Note: the PDK is modified. The flow below ran on ASAP7 with modified .lib files, in which the cells' delays, pin capacitances and power were randomly rescaled. The results are therefore not those of the original ASAP7. The other PDK files (.lef, .gds, wire RC) are unchanged.

**src/rtl/pipeline_ifp_pkg.sv**
```systemverilog
// pipeline_ifp_pkg: shared types and constants for the instruction-fetch-prepare stage
package pipeline_ifp_pkg;
  typedef enum logic [1:0] {IDLE, WAIT, DISCARD} ifp_state_t;
  localparam int INSTR_BYTES = 4;
  localparam logic [63:0] ROM_BASE_DEF = 64'h0000_0000_0000_0000;
  localparam logic [63:0] ROM_SIZE_DEF = 64'h0000_0000_0000_1000;
endpackage

```
**src/rtl/pipeline_ifp_fetch_ctrl_addr_decode.sv**
```systemverilog
// ifp_addr_decode: maps an address to the ROM (0) or DRAM (1) channel
// Ports: i_addr = byte address, o_dram_sel = 1 when i_addr lies outside the ROM window
module ifp_addr_decode import pipeline_ifp_pkg::*; #(
  parameter logic [63:0] ROM_BASE = ROM_BASE_DEF,
  parameter logic [63:0] ROM_SIZE = ROM_SIZE_DEF
) (
  input  logic [63:0] i_addr,
  output logic        o_dram_sel
);
  // Unsigned offset wraps to a huge value below ROM_BASE, so one compare covers both bounds
  assign o_dram_sel = (i_addr - ROM_BASE) >= ROM_SIZE;
endmodule

```
**src/rtl/pipeline_ifp_fetch_ctrl.sv**
```systemverilog
// pipeline_ifp_fetch_ctrl: fetch PC owner, ROM/DRAM channel select and DRAM fetch handshake
// Ports: clk, reset (async active-low), stall/redirect_valid/redirect_pc from later stages,
// pc_IFP/if_channel_sel/rom_addr to the fetch-ready stage, dram_req/dram_addr/dram_data_ready
// to the DRAM side, fetch_stall to the hazard unit.
// Optional macro PIPELINE_IFP_MISALIGN_EN adds fetch_misalign and suppresses misaligned fetches.
module pipeline_ifp_fetch_ctrl import pipeline_ifp_pkg::*; #(
  parameter logic [63:0] RESET_PC = 64'h0000_0000_0000_0000,
  parameter logic [63:0] ROM_BASE = ROM_BASE_DEF,
  parameter logic [63:0] ROM_SIZE = ROM_SIZE_DEF
) (
  input  logic        clk,
  input  logic        reset,
  input  logic        stall,
  input  logic        redirect_valid,
  input  logic [63:0] redirect_pc,
  output logic [63:0] pc_IFP,
  output logic        if_channel_sel,
  output logic [63:0] rom_addr,
  output logic        dram_req,
  output logic [63:0] dram_addr,
  input  logic        dram_data_ready,
  output logic        fetch_stall
`ifdef PIPELINE_IFP_MISALIGN_EN
  ,
  output logic        fetch_misalign
`endif
);
  logic [63:0] r_pc;
  ifp_state_t  r_state;
  logic        w_mis;
  logic        w_complete;
  // Low PC bits never steer the channel
  ifp_addr_decode #(.ROM_BASE(ROM_BASE), .ROM_SIZE(ROM_SIZE)) u_dec (
    .i_addr     ({r_pc[63:2], 2'b00}),
    .o_dram_sel (if_channel_sel)
  );
`ifdef PIPELINE_IFP_MISALIGN_EN
  assign w_mis = |r_pc[1:0];
  assign fetch_misalign = w_mis;
`else
  assign w_mis = 1'b0;
`endif
  assign pc_IFP      = r_pc;
  assign rom_addr    = r_pc;
  assign dram_req    = !w_mis && (r_state == WAIT || (r_state == IDLE && if_channel_sel));
  assign dram_addr   = dram_req ? r_pc : '0;
  assign fetch_stall = r_state == DISCARD || (dram_req && !dram_data_ready);
  // ROM completes at once from IDLE; DRAM completes on ready from IDLE or WAIT
  assign w_complete  = !w_mis && (r_state == IDLE ? (!if_channel_sel || dram_data_ready)
                                                  : (r_state == WAIT && dram_data_ready));
  always_ff @(posedge clk or negedge reset) begin
    if (!reset) begin
      r_pc    <= RESET_PC;
      r_state <= IDLE;
    end else begin
      r_pc <= redirect_valid ? redirect_pc :
              (stall || fetch_stall) ? r_pc :
              w_complete ? r_pc + 64'(INSTR_BYTES) : r_pc;
      case (r_state)
        IDLE:    if (dram_req && !dram_data_ready) r_state <= WAIT;
        // Ready together with a redirect belongs to the old PC, so nothing is left to discard
        WAIT:    if (dram_data_ready) r_state <= IDLE;
                 else if (redirect_valid) r_state <= DISCARD;
        DISCARD: if (dram_data_ready) r_state <= IDLE;
        default: r_state <= IDLE;
      endcase
    end
  end
endmodule

```
**config.mk**
```make
export PLATFORM = asap7
export DESIGN_NAME = pipeline_ifp_fetch_ctrl
export DESIGN_NICKNAME = d
export VERILOG_FILES = /design/src/rtl/pipeline_ifp_pkg.sv /design/src/rtl/pipeline_ifp_fetch_ctrl_addr_decode.sv /design/src/rtl/pipeline_ifp_fetch_ctrl.sv
export SDC_FILE = /design/constraint.sdc
export NUM_CORES = 1
export LEC_CHECK = 0
export ABC_AREA = 1
export BUFFER_PORTS_ARGS = -buffer_cell BUFx4_ASAP7_75t_R
export CAP_MARGIN = 15
export CORE_UTILIZATION = 30
export CORNER = TC
export DETAILED_ROUTE_END_ITERATION = 6
export PLACE_DENSITY = 0.6
export SLEW_MARGIN = 20
export SYNTH_ARGS = -nofsm -noshare
export SYNTH_HDL_FRONTEND = slang
export SYNTH_SLANG_ARGS = --single-unit
export TC_NLDM_LIB_FILES = /design/modified/asap7sc7p5t_AO_RVT_TT_nldm_211120.lib /design/modified/asap7sc7p5t_INVBUF_RVT_TT_nldm_220122.lib /design/modified/asap7sc7p5t_OA_RVT_TT_nldm_211120.lib /design/modified/asap7sc7p5t_SIMPLE_RVT_TT_nldm_211120.lib /design/modified/asap7sc7p5t_SEQ_RVT_TT_nldm_220123.lib
```
**constraint.sdc**
```tcl
# times in ps, capacitances in fF
create_clock -name clk -period 685 [get_ports clk]
set_input_delay 171.25 -clock clk [delete_from_list [all_inputs] [get_ports clk]]
set_output_delay 171.25 -clock clk [all_outputs]
set_load 5 [all_outputs]
```
**asap7_excerpts/config.mk**
```make
# Excerpt of asap7/config.mk
# The design's config.mk overrides what is set with ?=.
export DONT_USE_CELLS          = *x1p*_ASAP7* *xp*_ASAP7*
export DONT_USE_CELLS          += SDF* ICG*
export IO_PLACER_H             ?= M4
export IO_PLACER_V             ?= M5
export PLACE_DENSITY ?= 0.60
export MIN_ROUTING_LAYER       ?= M2
export MIN_CLK_ROUTING_LAYER   ?= M4
export MAX_ROUTING_LAYER       ?= M7
```
**asap7_excerpts/tech.lef**
```lef
# Excerpt of asap7/lef/asap7_tech_1x_201209.lef
LAYER M1
  TYPE ROUTING ;
  DIRECTION VERTICAL ;
  PITCH 0.036 ;
  WIDTH 0.018 ;
END M1
LAYER M2
  TYPE ROUTING ;
  DIRECTION HORIZONTAL ;
  WIDTH 0.018 ;
  PITCH 0.045 0.036 ;
END M2
LAYER M3
  TYPE ROUTING ;
  DIRECTION VERTICAL ;
  PITCH 0.036 ;
  WIDTH 0.018 ;
END M3
LAYER M4
  TYPE ROUTING ;
  DIRECTION HORIZONTAL ;
  PITCH 0.048 ;
  WIDTH 0.024 ;
END M4
LAYER M5
  TYPE ROUTING ;
  DIRECTION VERTICAL ;
  PITCH 0.048 ;
  WIDTH 0.024 ;
END M5
LAYER M6
  TYPE ROUTING ;
  DIRECTION HORIZONTAL ;
  PITCH 0.064 ;
  WIDTH 0.032 ;
END M6
LAYER M7
  TYPE ROUTING ;
  DIRECTION VERTICAL ;
  PITCH 0.064 ;
  WIDTH 0.032 ;
  TYPE ROUTING ;
  DIRECTION VERTICAL ;
END M7
# Excerpt of asap7/lef/asap7sc7p5t_28_R_1x_220121a.lef
SITE asap7sc7p5t
  CLASS CORE ;
  SIZE 0.054 BY 0.270 ;
END asap7sc7p5t
```
**asap7_excerpts/setRC.tcl**
```tcl
# Excerpt of asap7/setRC.tcl
# kohm/um and fF/um, for estimates until the routed wires are extracted.
set_layer_rc -layer M2 -resistance 4.62311E-02 -capacitance 1.84542E-01
set_layer_rc -layer M3 -resistance 3.63251E-02 -capacitance 1.53955E-01
set_layer_rc -layer M4 -resistance 2.03083E-02 -capacitance 1.89434E-01
set_layer_rc -layer M5 -resistance 1.93005E-02 -capacitance 1.71593E-01
set_layer_rc -layer M6 -resistance 1.18619E-02 -capacitance 1.76146E-01
set_layer_rc -layer M7 -resistance 1.25311E-02 -capacitance 1.47030E-01
set_wire_rc -signal -resistance 3.23151E-02 -capacitance 1.73323E-01
set_wire_rc -clock -resistance 5.13971E-02 -capacitance 1.44549E-01
```
**asap7_excerpts/modified/cells.lib**
```liberty
/* modified .lib (not the original values) */
/* An excerpt, not the whole library; the values are the modified ones that the flow read. It holds,
   for a selection of cell families, the type with the most instances after synthesis (run 1). It
   also covers part of the worst setup path after layout (run 1). Delay tables are given for some
   arcs of that path, cut to the rows and columns near its slews and loads. The other tables are
   samples, cut to their first index points. Units and nominal conditions, the same in each file,
   are given once. Other cells, attributes and tables are omitted. */
/* /design/modified/asap7sc7p5t_AO_RVT_TT_nldm_211120.lib (modified) */
library (asap7sc7p5t_AO_RVT_TT_nldm_211120) {
  delay_model : table_lookup;
  capacitive_load_unit (1,ff);
  leakage_power_unit : "1pW";
  time_unit : "1ps";
  voltage_unit : "1V";
  input_threshold_pct_fall : 50;
  input_threshold_pct_rise : 50;
  nom_voltage : 0.7;
  output_threshold_pct_fall : 50;
  output_threshold_pct_rise : 50;
  slew_lower_threshold_pct_fall : 10;
  slew_lower_threshold_pct_rise : 10;
  slew_upper_threshold_pct_fall : 90;
  slew_upper_threshold_pct_rise : 90;
  lu_table_template (delay_template_7x7_x1) {
    variable_1 : input_net_transition;
    variable_2 : total_output_net_capacitance;
  }
  cell (AO21x2_ASAP7_75t_R) {
    area : 0.10206;
    pin (Y) {
      direction : output;
      function : "(A1 * A2) + (B)";
      max_capacitance : 92.16;
      timing () {
        related_pin : "A1";
        timing_sense : positive_unate;
        timing_type : combinational;
        cell_fall (delay_template_7x7_x1) {
          index_1 ("40, 80, 160");
          index_2 ("5.76, 11.52");
          values ( \
            "55.076, 67.648", \
            "67.2184, 79.9035", \
            "83.7283, 96.8038" \
          );
        }
      }
    }
    pin (A1) {
      direction : input;
      capacitance : 0.534085;
    }
    pin (A2) {
      direction : input;
      capacitance : 0.548928;
    }
    pin (B) {
      direction : input;
      capacitance : 0.549548;
    }
  }
  cell (AOI21x1_ASAP7_75t_R) {
    area : 0.11664;
    leakage_power () {
      value : 88.8713;
    }
    pin (Y) {
      direction : output;
      function : "(!A1 * !B) + (!A2 * !B)";
      max_capacitance : 23.04;
    }
    pin (A1) {
      direction : input;
      capacitance : 1.06802;
    }
    pin (A2) {
      direction : input;
      capacitance : 0.924757;
    }
    pin (B) {
      direction : input;
      capacitance : 1.089;
    }
  }
}
/* /design/modified/asap7sc7p5t_INVBUF_RVT_TT_nldm_220122.lib (modified) */
library (asap7sc7p5t_INVBUF_RVT_TT_nldm_211120) {
  lu_table_template (delay_template_7x7_x1) {
    variable_1 : input_net_transition;
    variable_2 : total_output_net_capacitance;
  }
  cell (BUFx24_ASAP7_75t_R) {
    area : 0.4374;
    pin (Y) {
      direction : output;
      function : "A";
      max_capacitance : 1474.56;
      timing () {
        related_pin : "A";
        timing_sense : positive_unate;
        timing_type : combinational;
        cell_fall (delay_template_7x7_x1) {
          index_1 ("40, 80, 160");
          index_2 ("23.04, 46.08");
          values ( \
            "69.8635, 78.8319", \
            "89.8688, 99.1697", \
            "117.971, 127.971" \
          );
        }
      }
    }
    pin (A) {
      direction : input;
      capacitance : 2.39727;
    }
  }
  cell (BUFx2_ASAP7_75t_R) {
    area : 0.0729;
    leakage_power () {
      value : 155.526;
    }
    pin (Y) {
      direction : output;
      function : "A";
      max_capacitance : 92.16;
    }
    pin (A) {
      direction : input;
      capacitance : 0.544965;
    }
  }
  cell (INVx1_ASAP7_75t_R) {
    area : 0.04374;
    leakage_power () {
      value : 56.2747;
    }
    pin (Y) {
      direction : output;
      function : "!A";
      max_capacitance : 46.08;
      timing () {
        related_pin : "A";
        timing_sense : negative_unate;
        timing_type : combinational;
        cell_rise (delay_template_7x7_x1) {
          index_1 ("5, 10, 20");
          index_2 ("0.72, 1.44, 2.88");
          values ( \
            "13.4689, 19.1904, 30.3722", \
            "16.9638, 22.651, 33.7602", \
            "22.6067, 29.7738, 41.271" \
          );
        }
      }
    }
    pin (A) {
      direction : input;
      capacitance : 0.812106;
    }
  }
}
/* /design/modified/asap7sc7p5t_OA_RVT_TT_nldm_211120.lib (modified) */
library (asap7sc7p5t_OA_RVT_TT_nldm_211120) {
  lu_table_template (delay_template_7x7_x1) {
    variable_1 : input_net_transition;
    variable_2 : total_output_net_capacitance;
  }
  power_lut_template (power_template_7x7_x1) {
    variable_1 : input_transition_time;
    variable_2 : total_output_net_capacitance;
  }
  cell (OAI21x1_ASAP7_75t_R) {
    area : 0.11664;
    leakage_power () {
      value : 93.857;
    }
    pin (Y) {
      direction : output;
      function : "(!A1 * !A2) + (!B)";
      max_capacitance : 46.08;
      timing () {
        related_pin : "A1";
        timing_sense : negative_unate;
        timing_type : combinational;
        cell_rise (delay_template_7x7_x1) {
          index_1 ("5, 10");
          index_2 ("0.72, 1.44");
          values ( \
            "12.2946, 15.6859", \
            "14.0998, 17.5251" \
          );
        }
      }
      internal_power () {
        related_pin : "B";
        when : "(!A1 * A2)";
        rise_power (power_template_7x7_x1) {
          index_1 ("5, 10, 20");
          index_2 ("0.72, 1.44, 2.88");
          values ( \
            "0.329816, 0.333358, 0.33905", \
            "0.320209, 0.326624, 0.328956", \
            "0.316034, 0.317909, 0.325305" \
          );
        }
      }
    }
    pin (A1) {
      direction : input;
      capacitance : 1.07903;
    }
    pin (A2) {
      direction : input;
      capacitance : 0.923922;
    }
    pin (B) {
      direction : input;
      capacitance : 1.21317;
    }
  }
}
/* /design/modified/asap7sc7p5t_SIMPLE_RVT_TT_nldm_211120.lib (modified) */
library (asap7sc7p5t_SIMPLE_RVT_TT_nldm_211120) {
  lu_table_template (delay_template_7x7_x1) {
    variable_1 : input_net_transition;
    variable_2 : total_output_net_capacitance;
  }
  power_lut_template (power_template_7x7_x1) {
    variable_1 : input_transition_time;
    variable_2 : total_output_net_capacitance;
  }
  cell (AND2x2_ASAP7_75t_R) {
    area : 0.08748;
    leakage_power () {
      value : 173.752;
    }
    pin (Y) {
      direction : output;
      function : "(A * B)";
      max_capacitance : 92.16;
    }
    pin (A) {
      direction : input;
      capacitance : 0.594491;
    }
    pin (B) {
      direction : input;
      capacitance : 0.647376;
    }
  }
  cell (AND4x1_ASAP7_75t_R) {
    area : 0.10206;
    pin (Y) {
      direction : output;
      function : "(A * B * C * D)";
      max_capacitance : 46.08;
      timing () {
        related_pin : "D";
        timing_sense : positive_unate;
        timing_type : combinational;
        cell_fall (delay_template_7x7_x1) {
          index_1 ("40, 80");
          index_2 ("1.44, 2.88");
          values ( \
            "47.0747, 54.9203", \
            "59.8098, 67.7764" \
          );
        }
      }
    }
    pin (A) {
      direction : input;
      capacitance : 0.731383;
    }
    pin (B) {
      direction : input;
      capacitance : 0.679601;
    }
    pin (C) {
      direction : input;
      capacitance : 0.675644;
    }
    pin (D) {
      direction : input;
      capacitance : 0.698368;
    }
  }
  cell (NAND2x1_ASAP7_75t_R) {
    area : 0.08748;
    leakage_power () {
      value : 112.22;
    }
    pin (Y) {
      direction : output;
      function : "(!A) + (!B)";
      max_capacitance : 46.08;
      timing () {
        related_pin : "B";
        timing_sense : negative_unate;
        timing_type : combinational;
        cell_rise (delay_template_7x7_x1) {
          index_1 ("20, 40, 80");
          index_2 ("0.72, 1.44, 2.88, 5.76");
          values ( \
            "25.286, 31.8818, 43.0378, 64.8858", \
            "33.7742, 42.7734, 56.7838, 79.4508", \
            "45.8901, 58.3233, 77.3034, 106.177" \
          );
        }
      }
    }
    pin (A) {
      direction : input;
      capacitance : 1.02979;
    }
    pin (B) {
      direction : input;
      capacitance : 1.02994;
    }
  }
  cell (NOR2x1_ASAP7_75t_R) {
    area : 0.08748;
    leakage_power () {
      value : 59.9058;
    }
    pin (Y) {
      direction : output;
      function : "(!A * !B)";
      max_capacitance : 46.08;
      timing () {
        related_pin : "A";
        timing_sense : negative_unate;
        timing_type : combinational;
        cell_fall (delay_template_7x7_x1) {
          index_1 ("20, 40, 80, 160");
          index_2 ("1.44, 2.88, 5.76");
          values ( \
            "25.2973, 32.7977, 47.2219", \
            "33.8644, 43.2201, 58.1883", \
            "45.2891, 58.2095, 78.2828", \
            "61.3667, 78.9472, 106.424" \
          );
        }
      }
      timing () {
        related_pin : "B";
        timing_sense : negative_unate;
        timing_type : combinational;
        cell_rise (delay_template_7x7_x1) {
          index_1 ("40, 80");
          index_2 ("0.72, 1.44, 2.88");
          values ( \
            "24.1404, 31.4374, 42.9053", \
            "30.6465, 40.5913, 55.9032" \
          );
        }
      }
      internal_power () {
        related_pin : "B";
        rise_power (power_template_7x7_x1) {
          index_1 ("5, 10, 20");
          index_2 ("0.72, 1.44");
          values ( \
            "0.323875, 0.330222", \
            "0.313607, 0.323374", \
            "0.306557, 0.311761" \
          );
        }
      }
    }
    pin (A) {
      direction : input;
      capacitance : 1.37186;
    }
    pin (B) {
      direction : input;
      capacitance : 1.39354;
    }
  }
  cell (OR3x1_ASAP7_75t_R) {
    area : 0.08748;
    leakage_power () {
      value : 93.8472;
    }
    pin (Y) {
      direction : output;
      function : "(A) + (B) + (C)";
      max_capacitance : 46.08;
      timing () {
        related_pin : "A";
        timing_sense : positive_unate;
        timing_type : combinational;
        cell_rise (delay_template_7x7_x1) {
          index_1 ("5, 10, 20");
          index_2 ("0.72, 1.44, 2.88");
          values ( \
            "26.3433, 32.4027, 43.9178", \
            "29.6612, 35.7091, 47.2424", \
            "35.3537, 41.4163, 52.9622" \
          );
        }
      }
    }
    pin (A) {
      direction : input;
      capacitance : 0.573764;
    }
    pin (B) {
      direction : input;
      capacitance : 0.53647;
    }
    pin (C) {
      direction : input;
      capacitance : 0.536748;
    }
  }
  cell (TIEHIx1_ASAP7_75t_R) {
    area : 0.04374;
    leakage_power () {
      value : 0.57871;
    }
    pin (H) {
      direction : output;
      function : "1";
    }
  }
  cell (XOR2x2_ASAP7_75t_R) {
    area : 0.16038;
    leakage_power () {
      value : 248.867;
    }
    pin (Y) {
      direction : output;
      function : "(A * !B) + (!A * B)";
      max_capacitance : 92.16;
      timing () {
        related_pin : "A";
        timing_sense : positive_unate;
        timing_type : combinational;
        when : "!B";
        cell_rise (delay_template_7x7_x1) {
          index_1 ("5, 10, 20");
          index_2 ("1.44, 2.88");
          values ( \
            "43.8989, 51.344", \
            "46.1978, 53.6378", \
            "50.4604, 57.8657" \
          );
        }
      }
    }
    pin (A) {
      direction : input;
      capacitance : 1.12342;
    }
    pin (B) {
      direction : input;
      capacitance : 1.18588;
    }
  }
}
/* /design/modified/asap7sc7p5t_SEQ_RVT_TT_nldm_220123.lib (modified) */
library (asap7sc7p5t_SEQ_RVT_TT_nldm_220123) {
  lu_table_template (delay_template_7x7) {
    variable_1 : input_net_transition;
    variable_2 : total_output_net_capacitance;
  }
  power_lut_template (passive_power_template_7x1) {
    variable_1 : input_transition_time;
  }
  cell (DFFASRHQNx1_ASAP7_75t_R) {
    area : 0.37908;
    leakage_power () {
      value : 317.411;
    }
    pin (QN) {
      direction : output;
      function : "IQN";
      max_capacitance : 46.08;
      timing () {
        related_pin : "CLK";
        timing_sense : non_unate;
        timing_type : rising_edge;
        cell_fall (delay_template_7x7) {
          index_1 ("40, 80, 160");
          index_2 ("0.72, 1.44");
          values ( \
            "102.76, 112.277", \
            "116.125, 125.673", \
            "134.49, 143.966" \
          );
        }
      }
    }
    pin (CLK) {
      direction : input;
      capacitance : 0.606398;
      internal_power () {
        when : "(!D * !RESETN * !SETN * !QN)";
        rise_power (passive_power_template_7x1) {
          index_1 ("5, 10");
          values ( \
            "0.216281, 0.213927" \
          );
        }
      }
    }
    pin (D) {
      direction : input;
      capacitance : 0.735799;
    }
    pin (RESETN) {
      direction : input;
      capacitance : 0.969125;
    }
    pin (SETN) {
      direction : input;
      capacitance : 1.41408;
    }
    ff (IQN,IQNN) {
      clear : "!SETN";
      clocked_on : "CLK";
      next_state : "!D";
      preset : "!RESETN";
    }
  }
}
```
# results with the modified .lib
## Yosys cells after proc, flatten, opt, wreduce, memory -nomap -nowiden

Cells that the tools add are included.

| word-level totals | value |
|---|---|
| output and inout port bits | 195 |
| register bits | 66 |

| cells by class | value |
|---|---|
| reduce and logical (&&, ||, !) cells | 13 |
| order comparisons | 1 |
| eq/ne operators | 6 |
| $add $sub $neg | 1 |
| multiplexer cells | 10 |

Operators by type and width:

| cell | count |
|---|---|
| 64-bit 2-to-1 mux | 4 |
| 64-bit by 3-bit adder with 64-bit output (second input constant) | 1 |
| 64-bit by 13-bit >= comparator with 1-bit output (second input constant) | 1 |
| 2-bit 2-to-1 mux | 4 |
| 2-bit inequality test (second input constant) | 3 |
| 2-bit case mux with 3 select lines | 1 |
| 1-bit logical OR | 4 |
| 1-bit logical AND | 3 |
| 3-bit inequality test (second input constant) | 1 |
| 3-bit AND reduction | 1 |
| 2-bit by 1-bit equality test with 1-bit output (second input constant) | 1 |
| 2-bit equality test (second input constant) | 1 |
| 1-bit zero test | 2 |
| 2-bit zero test | 1 |
| 2-bit AND reduction | 1 |
| 2-bit nonzero test | 1 |
| 1-bit 2-to-1 mux | 1 |

## Depth between registers and ports, before layout

Gate-level depths: netlist (run 1).

| logic depth | value |
|---|---|
| depth after elaboration | 8 |
| mapped depth | 11 |

## Modules after synthesis

From an unflattened synthesis (run 1), not the netlist that was laid out.

| unflattened totals | value |
|---|---|
| cells, all modules | 909 |
| area, all modules | 105.647 µm² |

By module, submodules not included:

| module | cells an instance | area an instance (µm²) | instances |
|---|---|---|---|
| pipeline_ifp_fetch_ctrl | 860 | 101.098 | 1 |
| ifp_addr_decode | 49 | 4.549 | 1 |

## Worst setup path after synthesis (run 1)

No wires, ideal clock.

| timing | value |
|---|---|
| kind | reg2out |
| from | register r_pc[52] (netlist: pc_IFP[52]) |
| to | output dram_addr[24] |
| arrival | 550.4 ps |
| stages on the path, launching flop included | 12 |
| data required time | 513.8 ps |
| setup slack | -36.6 ps |
| cell sequence | DFFASRHQNx1 > BUFx2 > AND4x1 > NAND2x1 > NOR2x1 > NAND2x1 > NOR2x1 > AO21x1 > BUFx3 > BUFx12f > BUFx12f > NOR2x1 |

| on the way | value |
|---|---|
| cells in the longest elaborated chain, start to end | 4 |

Ends and longest elaborated chain:

| element | line | source |
|---|---|---|
| start: declaration | pipeline_ifp_fetch_ctrl.sv:28 | `logic [63:0] r_pc;` |
| start signal: assignment | pipeline_ifp_fetch_ctrl.sv:56 | `r_pc <= redirect_valid ? redirect_pc :` |
| 64-bit by 13-bit >= comparator with 1-bit output | pipeline_ifp_fetch_ctrl_addr_decode.sv:11 | `assign o_dram_sel = (i_addr - ROM_BASE) >= ROM_SIZE;` |
| 1-bit logical AND | pipeline_ifp_fetch_ctrl.sv:45 | `assign dram_req = !w_mis && (r_state == WAIT \|\| (r_state == IDLE && if_channel_sel));` |
| 1-bit logical OR | pipeline_ifp_fetch_ctrl.sv:45 |  |
| 64-bit 2-to-1 mux | pipeline_ifp_fetch_ctrl.sv:46 | `assign dram_addr = dram_req ? r_pc : '0;` |
| end: declaration | pipeline_ifp_fetch_ctrl.sv:20 | `output logic [63:0] dram_addr,` |

No other way between the ends.

## Worst setup path in the final report (run 1)

| timing | value |
|---|---|
| from | register r_pc[50] (netlist: pc_IFP[50]) |
| to | output dram_addr[12] |

The elaborated chain is that of the path after synthesis.

## The excerpt's cells in the synthesized netlist (run 1)

Cells by type:

| cell | count | area of all instances (µm²) |
|---|---|---|
| NOR2x1 | 138 | 12.072 |
| BUFx2 | 109 | 7.946 |
| OAI21x1 | 85 | 9.914 |
| AND2x2 | 82 | 7.173 |
| INVx1 | 77 | 3.368 |
| DFFASRHQNx1 | 66 | 25.019 |
| NAND2x1 | 62 | 5.424 |
| AOI21x1 | 56 | 6.532 |
| XOR2x2 | 27 | 4.330 |
| AND4x1 | 24 | 2.449 |
| OR3x1 | 2 | 0.175 |
| TIEHIx1 | 1 | 0.044 |
| types not in the excerpt (21) | 163 | 18.181 |
| total | 892 | 102.629 |

## Worst setup path after layout (run 1), arc by arc

Loads are pin plus wire capacitance. Wire resistance can move a delay away from a plain table lookup.

| start of the path | value |
|---|---|
| kind | reg2out |
| launch clock arrival | 123.3 ps |

Arc by arc:

| cell | timing arc | edge in and out | input wire delay (ps) | input slew (ps) | load capacitance (fF) | cell delay (ps) | output arrival (ps) |
|---|---|---|---|---|---|---|---|
| DFFASRHQNx1 | CLK->QN | rise->fall | 0.0 | 45.7 | 1.42 | 113.8 | 237.1 |
| AND4x1 | D->Y | fall->fall | 0.1 | 44.6 | 2.04 | 51.6 | 288.8 |
| NAND2x1 | B->Y | fall->rise | 0.4 | 28.5 | 1.60 | 37.8 | 327.1 |
| NOR2x1 | A->Y | rise->fall | 0.2 | 42.5 | 2.95 | 44.3 | 371.6 |
| NAND2x1 | B->Y | fall->rise | 0.6 | 48.5 | 1.46 | 46.2 | 418.4 |
| NOR2x1 | B->Y | rise->fall | 0.1 | 49.6 | 1.45 | 32.5 | 451.0 |
| AO21x2 | A1->Y | fall->fall | 0.1 | 40.2 | 10.69 | 64.8 | 515.9 |
| BUFx24 | A->Y | fall->fall | 2.1 | 57.9 | 34.18 | 77.0 | 595.0 |
| NOR2x1 | B->Y | fall->rise | 16.8 | 70.0 | 1.45 | 38.4 | 650.2 |
| BUFx6f | A->Y | rise->rise | 0.1 | 47.2 | 5.30 | 48.2 | 698.5 |

| end of the path | value |
|---|---|
| arrival | 699.2 ps |
| data required time | 513.8 ps |
| setup slack | -185.4 ps |

# results with the modified .lib
==> impl_metrics.py, run 1 <==
metrics = {
    "status": {
        "status": "finished with violations",
        "failed_checks": "setup timing",
    },
    "final_layout": {
        "fin_area_um2": 140,
        "final_common_cell": "BUFx4",
        "drive_gt1_share_pct": 46.9,
        "syn_to_final_growth_pct": 36.9,
        "seqCellArea_um2": 25.0,
        "layout_common_cells": "BUFx4, NOR2x1, OAI21x1",
        "nets": 1242,
        "multiInputGateArea_um2": 63.2,
        "fillers": 1789,
        "instances_no_fill": 1314,
        "diodes": 0,
    },
    "timing": {
        "rsz0062_at_grt": "true",
        "fin_skew_ps": 10.6,
        "finalCritPeriodShare_pct": 127,
        "holdWs_ps": 69.7,
        "setup_violations": 67,
        "slew_viol_final": 0,
        "fin_crit_ps": 870,
        "hold_viol": 0,
        "relSlewSlack_pct": 32.8,
        "worstMarginPinSlew_ps": 215,
        "tns_ps": -11354,
        "final.setup.worst_slack_ps": -185,
        "fmax_mhz": 1150,
    },
    "clock_network": {
        "clock_latency_ps": 126,
        "cts.sinks": 66,
        "clkSlewWorstSetupHoldPaths_ps": 47,
        "hold_buffers": 0,
        "clockBufferDepth": 2,
        "cts_tree": "built",
        "cts_max_level": 3,
        "cts_made_buffers": 9,
        "clock-root-buffer": "BUFx4",
    },
    "flow_run": {
        "cap_violations": 0,
    },
    "setup_path": {
        "path_delay_family": "simple AND/OR/NAND/NOR gates",
        "worst-path-buf-inv": 2,
        "arrival_ps": 699,
        "critPathKind": "register to output port",
        "cp_slowest_cell": "DFFASRHQNx1",
        "cpPeakStageDelay_ps": 114,
        "end_kind": "output port",
        "crit_required_ps": 514,
        "path_max_fanout": 18,
        "path_cells": "AND4x1, NAND2x1, NOR2x1, NAND2x1, NOR2x1, AO21x2, BUFx24, NOR2x1, BUFx6f",
        "cpMostUsedCell": "NOR2x1",
        "critical_path.startpoint_type": "register",
    },
    "place": {
        "dpl-instance-area_um2": 133,
        "io_buffers": 263,
        "dp_hpwl_mm": 2.45,
        "gp_congestion": 0.568,
        "dpl_worst_slack_ps": -40.9,
        "dpl.cell_count": 1286,
    },
    "routing": {
        "first_pass_iters": 3,
        "antenna_left": 0,
        "drc": 0,
        "vias": 8415,
        "routed_wl_mm": 3.00,
        "via_per_inst": 6.40,
        "drtIter0Drc": 138,
        "wl_per_cell_um": 2.28,
    },
    "synth": {
        "syn_area_per_cell_um2": 0.115,
        "yosysSeqAreaShare_pct": 24.4,
        "ys_types": 33,
        "synthCells": 892,
        "ys_ff_latch": 66,
        "synthArstFlopShare_pct": 100,
        "synthFlopType": "DFFASRHQNx1",
        "ys.warnings.count": 1,
        "synthesis.area_um2": 103,
    },
    "power": {
        "power_density_mw_per_mm2": 6580,
        "ir_drop_uv": 1540,
        "power.leakage_nw": 126,
    },
    "grt": {
        "grtUsageTotal_pct": 8.60,
        "grt_pass1_vias": 8068,
        "grt.overflow.total": 0,
        "grt_pass1_wl_mm": 4.43,
        "grt_max_degree": 48,
    },
    "floorplanning": {
        "die_x_um": 20.5,
        "core-area_um2": 339,
        "rows": 68,
        "start_util_pct": 30.3,
        "die_height_um": 20.5,
        "boundaryPins": 264,
        "dieArea_um2": 420,
    },
    "hold_path": {
        "min_path_type": "input pin to asynchronous set/reset pin",
    },
}
-- logic make-up (layout without fill, tap and decap cells) --
kind of cell,after synthesis,in the layout,synth area share (%)
AOI/OAI and AO/OA,190,190,20.6
xor gates and xnor gates,28,28,4.38
buffers and inverters,227,448,15.9
DFF,66,66,24.4
other,1,66,0.0426
and+or+nand+nor,380,380,34.7
-- flip-flops by register name, summed over array words and instances (netlist names) --
signal and cells:
pc_IFP 64, r_state 2
-- through the flow --
stage	utilization, %	total power [W]
final	41.4	0.000924
after CTS	41.0	0.000916
after detailed placement	39.3	0.000760
after global placement	39.3	0.000759
after floorplan	-	0.000591
after global routing	41.4	0.000954
-- worst reg2reg max path, stage delays in order, from the launching register on --
cell and delay [ps]:
DFFASRHQNx1 154, NOR2x1 67, NAND2x2 62, NOR2x2 53, NAND2x2 71, NOR2x2 59
NAND2x2 59, NOR2x1 35, XOR2x2 66, OAI21x1 18
-- final timing paths --
path                                              from                     end  slack (ps)  cells after the start
max in group asynchronous                        reset  pc_IFP[63]$_DFFE_PN0P_         423                      2
worst min-delay path                             reset   pc_IFP[8]$_DFFE_PN0P_          70                      1
worst max-delay path            pc_IFP[50]$_DFFE_PN0P_           dram_addr[12]        -185                      9
min in group clk                        redirect_pc[1]   pc_IFP[1]$_DFFE_PN0P_          76                      2
worst min register to register  pc_IFP[27]$_DFFE_PN0P_  pc_IFP[27]$_DFFE_PN0P_         137                      2
worst max register to register   pc_IFP[5]$_DFFE_PN0P_  pc_IFP[63]$_DFFE_PN0P_          10                      9
-- cells in the mapped netlist (4+ instances only) --
master / instances / area (um^2)
NOR2x2: 17 / 2.48
BUFx12f: 5 / 1.31
NAND2x1: 62 / 5.42
NAND3x1: 4 / 0.642
OAI21x1: 85 / 9.91
XOR2x2: 27 / 4.33
AND3x1: 37 / 3.24
BUFx6f: 6 / 0.875
BUFx4f: 8 / 0.933
NOR2x1: 138 / 12.1
BUFx2: 109 / 7.95
AND4x1: 24 / 2.45
BUFx3: 20 / 1.75
NAND2x2: 7 / 1.02
DFFASRHQNx1: 66 / 25.0
INVx1: 77 / 3.37
OA21x2: 7 / 0.714
AO21x1: 38 / 3.32
AOI21x1: 56 / 6.53
AND2x2: 82 / 7.17
-- power breakdown --
group	internal, W	switching, W	total [W]
registers	0.0000978	0.0000200	0.000118
logic	0.000317	0.000385	0.000703
clock network	0.0000494	0.0000541	0.000103
-- metal layers --
layer | track usage [%] | wire (um) | vias up | share of wire, %
M2 | 19.5 | 1180 | 4579 | 39
M5 | 2.82 | 139 | 2 | 4.6
M1 | - | - | 3240 | -
M7 | 0.177 | 0 | - | 0
M6 | 0 | 0 | 0 | 0
M3 | 16.4 | 1360 | 457 | 45
M4 | 3.24 | 311 | 137 | 10
-- final cells by class --
class / instances / area share (%)
clock inverters: 4 / 0.208
inverters: 79 / 2.56
tie cells: 66 / 2.06
flip-flops and latches: 66 / 17.8
well taps: 136 / 2.82
clock buffers: 12 / 1.09
multi-input cells: 598 / 45.0
repair buffers: 353 / 28.4
-- timing repair --
action | CTS | global route
cloned | 1 | 2
pin swaps | 12 | 15
endpoints found under the setup margin | 67 | 70
setup buffers | 2 | 9
gates resized for setup | 145 | 7
Power figures use the tool's default switching activity.
==> inputs of run 2 (changes only) <==
--- a/config.mk
+++ b/config.mk
@@ -11,7 +11,7 @@
 export CORE_UTILIZATION = 30
 export CORNER = TC
 export DETAILED_ROUTE_END_ITERATION = 6
-export PLACE_DENSITY = 0.6
+export PLACE_DENSITY = 0.58
 export SLEW_MARGIN = 20
 export SYNTH_ARGS = -nofsm -noshare
 export SYNTH_HDL_FRONTEND = slang
==> constraint.sdc (replaced) <==
# times in ps, capacitances in fF
create_clock -name clk -period 957 [get_ports clk]
set_input_delay 239.25 -clock clk [delete_from_list [all_inputs] [get_ports clk]]
set_output_delay 239.25 -clock clk [all_outputs]
set_load 5 [all_outputs]
# results with the modified .lib
==> run 2 against run 1 <==
The flow now finishes without violations. Worst setup slack improved by 210 ps. Combinational power down 39%. Worst hold slack improved by 62 ps. Design area down 6.4%. First-iteration DRC count is 11% lower. Non-clock buffer count fell by 28. Sequential cell count is the same. Total power shrank 37%. Die area did not move. Clock skew shrank 0.27 ps. Critical endpoint is now dram_addr[5]. Largest cell class unchanged.
==> impl_metrics.py, run 2 (synthesis results as in run 1) <==
metrics = {
    "final_layout": {
        "syn_to_final_growth_pct": 28.2,
        "diodes": 0,
        "instances_no_fill": 1286,
        "drive_gt1_share_pct": 42.8,
        "fillers": 1804,
        "final_core_util_pct": 38.8,
        "multiInputGateArea_um2": 61.4,
        "seqCellArea_um2": 25.0,
        "final_common_cell": "BUFx4",
        "nets": 1214,
        "largest_register_ffs": 64,
        "layout_common_cells": "BUFx4, NOR2x1, OAI21x1",
    },
    "routing": {
        "routed_wl_mm": 2.98,
        "wl_m4_um": 308,
        "m2_length_mm": 1.15,
        "drtIter0Drc": 123,
        "wl_per_cell_um": 2.32,
        "drc": 0,
        "first_pass_iters": 3,
        "wl_m3_mm": 1.38,
        "antenna_left": 0,
        "vias": 8320,
        "via_per_inst": 6.47,
    },
    "grt": {
        "grt_pass1_vias": 7982,
        "grtUsageTotal_pct": 8.62,
        "grt.overflow.total": 0,
        "grt_max_degree": 52,
        "use_m4_pct": 3.35,
        "grt_pass1_wl_mm": 4.42,
        "busiest_layer": "M2",
        "grt_use_m3_pct": 16.9,
        "m2_usage_pct": 19.2,
    },
    "place": {
        "dpl_worst_slack_ps": 99.2,
        "gp_congestion": 0.574,
        "dpl.cell_count": 1258,
        "dp_hpwl_mm": 2.42,
        "io_buffers": 263,
    },
    "power": {
        "switching_share_pct": 52.5,
        "clkPwrFrac_pct": 11.1,
        "internal_power_w": 0.000276,
        "seqPwrFrac_pct": 15.1,
        "p_total_w": 0.000582,
        "power_density_mw_per_mm2": 4420,
        "p_comb_share_pct": 73.8,
        "p_switching_w": 0.000306,
        "ir_drop_uv": 1350,
        "power.leakage_nw": 107,
    },
    "floorplanning": {
        "core-area_um2": 339,
        "die_height_um": 20.5,
        "start_util_pct": 30.3,
        "die_x_um": 20.5,
        "dieArea_um2": 420,
        "boundaryPins": 264,
        "rows": 68,
    },
    "setup_path": {
        "worst-path-buf-inv": 2,
        "r2r-start": "pc_IFP[2]$_DFFE_PN0P_",
        "end_kind": "output port",
        "reg2reg_slack_ps": 205,
        "timing.rr.end": "pc_IFP[63]$_DFFE_PN0P_",
        "critPathKind": "register to output port",
        "cpPeakStageDelay_ps": 120,
        "arrival_ps": 692,
        "path_delay_family": "simple AND/OR/NAND/NOR gates",
        "reg2reg_depth": 9,
        "critical_path.startpoint_type": "register",
        "cpMostUsedCell": "NOR2x1",
        "cp_slowest_cell": "DFFASRHQNx1",
        "path_max_fanout": 33,
        "crit_required_ps": 718,
        "path_cells": "AND4x1, NAND2x1, NOR2x1, NAND2x1, NOR2x1, AO21x2, BUFx16f, NOR2x1, BUFx4",
    },
    "status": {
        "status": "finished clean",
    },
    "timing": {
        "tns_ps": 0,
        "hold_viol": 0,
        "setup_violations": 0,
        "fin_crit_ps": 931,
        "fin_skew_ps": 10.3,
        "relSlewSlack_pct": 31.3,
        "worstMarginPinSlew_ps": 220,
        "finalCritPeriodShare_pct": 97.3,
        "slew_viol_final": 0,
        "fmax_mhz": 1070,
        "final.setup.worst_slack_ps": 26.0,
    },
    "clock_network": {
        "cts_max_level": 3,
        "cts_made_buffers": 9,
        "clkSlewWorstSetupHoldPaths_ps": 46,
        "hold_buffers": 0,
        "clock_latency_ps": 125,
        "cts.sinks": 66,
        "cts_tree": "built",
        "clock-root-buffer": "BUFx4",
        "clockBufferDepth": 2,
    },
    "hold_path": {
        "min_path_type": "input pin to asynchronous set/reset pin",
    },
    "flow_run": {
        "cap_violations": 0,
    },
}
-- run 2: cell types whose count changed in the layout (fill, tap and decap cells not counted), sizes merged --
| cell | change |
|---|---|
| BUF | -27 |
| INV | -1 |
-- run 2: cell type report --
cell class	count	area share, %
clock buffer	13	1.01
clock inverter	3	0.133
inverter	79	2.70
multi-input combinational	598	46.7
sequential	66	19.0
tap	136	3.01
tie	66	2.19
timing repair buffer	325	25.3
-- run 2: layer usage --
layer  vias to the layer above  share of wire [%]
M1                        3185                  -
M2                        4496                 39
M3                         494                 46
M4                         143                 10
M5                           2                4.8
M6                           0                  0
M7                           -                  0
-- run 2: worst max-delay path by stage --
stage / cells past startpoint / slack, ps / from / endpoint
finish: 9 / 26 / pc_IFP[54]$_DFFE_PN0P_ / dram_addr[5]
global placement: 9 / 101 / pc_IFP[62]$_DFFE_PN0P_ / dram_req
CTS: 9 / 0.8 / pc_IFP[54]$_DFFE_PN0P_ / dram_addr[18]
detailed placement: 9 / 99 / pc_IFP[62]$_DFFE_PN0P_ / dram_req
floorplan: 11 / 167 / pc_IFP[52]$_DFFE_PN0P_ / dram_addr[24]
global route: 9 / -3 / pc_IFP[54]$_DFFE_PN0P_ / dram_addr[57]
-- run 2: what timing repair did --
item | in CTS | in global routing
setup endpoints to repair | 66 | 59
resized for setup | 3 | 34
setup buffers | 11 | 1
-- run 2: metrics by stage --
step                      hold slack (ps)  area (um^2)
final                                 132          132
after global routing                  127          132
after CTS                             132          131
after detailed placement              137          128
after global placement                137          128
after floorplan                       125          105
-- run 2: worst register-to-register path: cells and delay by family, from the launching register on --
family	cells	stage delay (ps)
compound gates	1	18
xor+xnor	1	73
flops	1	178
simple gates	7	460
-- run 2: power groups by stage --
stage                     Combinational, W  Sequential (W)   Clock, W
after global placement            0.000418       0.0000936          0
after floorplan                   0.000328       0.0000810          0
after CTS                         0.000426       0.0000882  0.0000653
after global routing              0.000445       0.0000895  0.0000681
after detailed placement          0.000418       0.0000938          0
final                             0.000429       0.0000881  0.0000643
==> inputs of run 3 (changes only) <==
--- a/config.mk
+++ b/config.mk
@@ -11,6 +11,7 @@
 export CORE_UTILIZATION = 30
 export CORNER = TC
 export DETAILED_ROUTE_END_ITERATION = 6
+export MAX_ROUTING_LAYER = M5
 export PLACE_DENSITY = 0.58
 export SLEW_MARGIN = 20
 export SYNTH_ARGS = -nofsm -noshare
# results with the modified .lib
==> run 3 against run 2 <==
Utilization down 0.073 points. Sequential power about the same. Register-to-register slack better by 2 ps. Non-clock buffer count unchanged. Via count down 0.28%. Sequential share of layout area about the same. Clock power up 22%. Clock-buffer cell count up 1. Critical path depth unchanged. Critical path type unchanged. Largest cell class unchanged. Largest power group unchanged.
==> impl_metrics.py, run 3 (synthesis results as in run 1) <==
metrics = {
    "setup_path": {
        "path_cells": "AND4x1, NAND2x1, NOR2x1, NAND2x1, NOR2x1, AO21x2, BUFx10, NOR2x1, BUFx4",
        "r2r-start": "pc_IFP[2]$_DFFE_PN0P_",
        "worstSetupEndpoint": "dram_addr[51]",
        "end_kind": "output port",
        "cp_slowest_cell": "DFFASRHQNx1",
        "critPathKind": "register to output port",
        "crit_required_ps": 718,
        "cpMostUsedCell": "NOR2x1",
        "timing.rr.end": "pc_IFP[63]$_DFFE_PN0P_",
        "critical_path.startpoint_type": "register",
        "reg2reg_depth": 9,
        "cpPeakStageDelay_ps": 120,
        "arrival_ps": 706,
        "worst-path-buf-inv": 2,
        "reg2reg_slack_ps": 207,
        "cp.depth": 9,
        "path_delay_family": "simple AND/OR/NAND/NOR gates",
        "startpoint": "pc_IFP[54]$_DFFE_PN0P_",
        "path_max_fanout": 22,
    },
    "routing": {
        "drc": 0,
        "drtIter0Drc": 90,
        "via_per_inst": 6.46,
        "antenna_left": 0,
        "wl_per_cell_um": 2.32,
        "routed_wl_mm": 2.98,
        "first_pass_iters": 4,
        "vias": 8297,
    },
    "floorplanning": {
        "rows": 68,
        "start_util_pct": 30.3,
        "boundaryPins": 264,
        "core-area_um2": 339,
        "die_x_um": 20.5,
        "die_height_um": 20.5,
        "dieArea_um2": 420,
    },
    "timing": {
        "fmax_mhz": 1060,
        "final.setup.worst_slack_ps": 12.1,
        "slew_viol_final": 0,
        "setup_violations": 0,
        "fin_skew_ps": 9.91,
        "finalCritPeriodShare_pct": 98.7,
        "fin_crit_ps": 945,
        "worstMarginPinSlew_ps": 219,
        "relSlewSlack_pct": 31.7,
        "hold_viol": 0,
        "rsz0062_at_grt": "true",
        "holdWs_ps": 130,
    },
    "grt": {
        "busiest_layer": "M2",
        "m2_usage_pct": 19.5,
        "grtUsageTotal_pct": 11.1,
        "grt_pass1_wl_mm": 4.38,
        "grt.overflow.total": 0,
        "grt_pass1_vias": 8066,
        "use_m4_pct": 2.52,
        "grt_use_m3_pct": 16.7,
        "grt_max_degree": 52,
    },
    "clock_network": {
        "cts_made_buffers": 9,
        "hold_buffers": 0,
        "clock_latency_ps": 125,
        "clockBufferDepth": 2,
        "clkSlewWorstSetupHoldPaths_ps": 49,
        "cts_tree": "built",
        "cts.sinks": 66,
        "clock-root-buffer": "BUFx4",
        "cts_max_level": 3,
    },
    "hold_path": {
        "min_path_type": "input pin to asynchronous set/reset pin",
    },
    "status": {
        "status": "finished clean",
    },
    "place": {
        "io_buffers": 263,
        "dp_hpwl_mm": 2.43,
        "gp_congestion": 0.626,
        "dpl_worst_slack_ps": 106,
        "dpl.cell_count": 1256,
    },
    "final_layout": {
        "instances_no_fill": 1285,
        "final_common_cell": "BUFx4",
        "diodes": 0,
        "layout_common_cells": "BUFx4, NOR2x1, OAI21x1",
        "fillers": 1843,
        "drive_gt1_share_pct": 42.6,
        "largest_register_ffs": 64,
        "nets": 1214,
        "syn_to_final_growth_pct": 27.9,
    },
    "flow_run": {
        "cap_violations": 0,
    },
    "power": {
        "power.leakage_nw": 107,
        "ir_drop_uv": 1130,
        "power_density_mw_per_mm2": 4500,
    },
}
[run 3: per-stage QoR]
step           util (%)  instance area [um^2]  TNS (ps)  total power, W
2_1_floorplan         -                   105         0        0.000409
3_3_place_gp       37.7                   128         0        0.000511
3_5_place_dp       37.7                   128         0        0.000512
4_1_cts            38.7                   131         0        0.000594
5_1_grt            38.7                   131     -17.3        0.000610
6_report           38.7                   131         0        0.000590
[run 3: how the worst min path moves through the flow]
stage,from,end,cells after the start
3_3_place_gp,pc_IFP[30]$_DFFE_PN0P_,pc_IFP[30]$_DFFE_PN0P_,1
4_1_cts,reset,pc_IFP[5]$_DFFE_PN0P_,1
6_report,reset,pc_IFP[8]$_DFFE_PN0P_,1
5_1_grt,reset,pc_IFP[8]$_DFFE_PN0P_,1
2_1_floorplan,pc_IFP[27]$_DFFE_PN0P_,pc_IFP[27]$_DFFE_PN0P_,2
3_5_place_dp,pc_IFP[30]$_DFFE_PN0P_,pc_IFP[30]$_DFFE_PN0P_,1
[run 3: area by class of cell]
type	count	area (um^2)	area share (%)
flip-flops and latches	66	25.0	19.1
clock inverters	1	0.0583	0.0444
repair buffers	325	32.7	24.9
well taps	136	3.97	3.02
inverters	79	3.56	2.71
tie cells	66	2.89	2.20
clock buffers	14	1.88	1.43
multi-input cells	598	61.3	46.7
[run 3: timing repair]
| item | 4_1_cts | 5_1_grt |
|---|---|---|
| setup buffers | 14 | 0 |
| endpoints found under the setup margin | 65 | 41 |
| gates resized for setup | 2 | 2 |
[run 3: power by group]
part / internal (W) / switching (W) / total [W] / leakage [nW]
combinational: 0.000176 / 0.000248 / 0.000424 / 91.8
clock: 0.0000412 / 0.0000372 / 0.0000783 / 2.91
sequential: 0.0000700 / 0.0000180 / 0.0000880 / 12.5
[run 3: per-layer routing]
| layer | wire length, um | vias up |
|---|---|---|
| M1 | - | 3184 |
| M2 | 1200 | 4490 |
| M3 | 1370 | 492 |
| M4 | 262 | 131 |
| M5 | 145 | 0 |
| M6 | 0 | 0 |
| M7 | 0 | - |
[run 3: worst register-to-register path, stage by stage, from the launching register on]
cell,delay [ps]
DFFASRHQNx1,179
NOR2x2,95
NAND2x2,64
NOR2x2,59
NAND2x2,70
NOR2x2,66
NAND2x2,61
NOR2x1,43
XOR2x2,73
OAI21x1,18
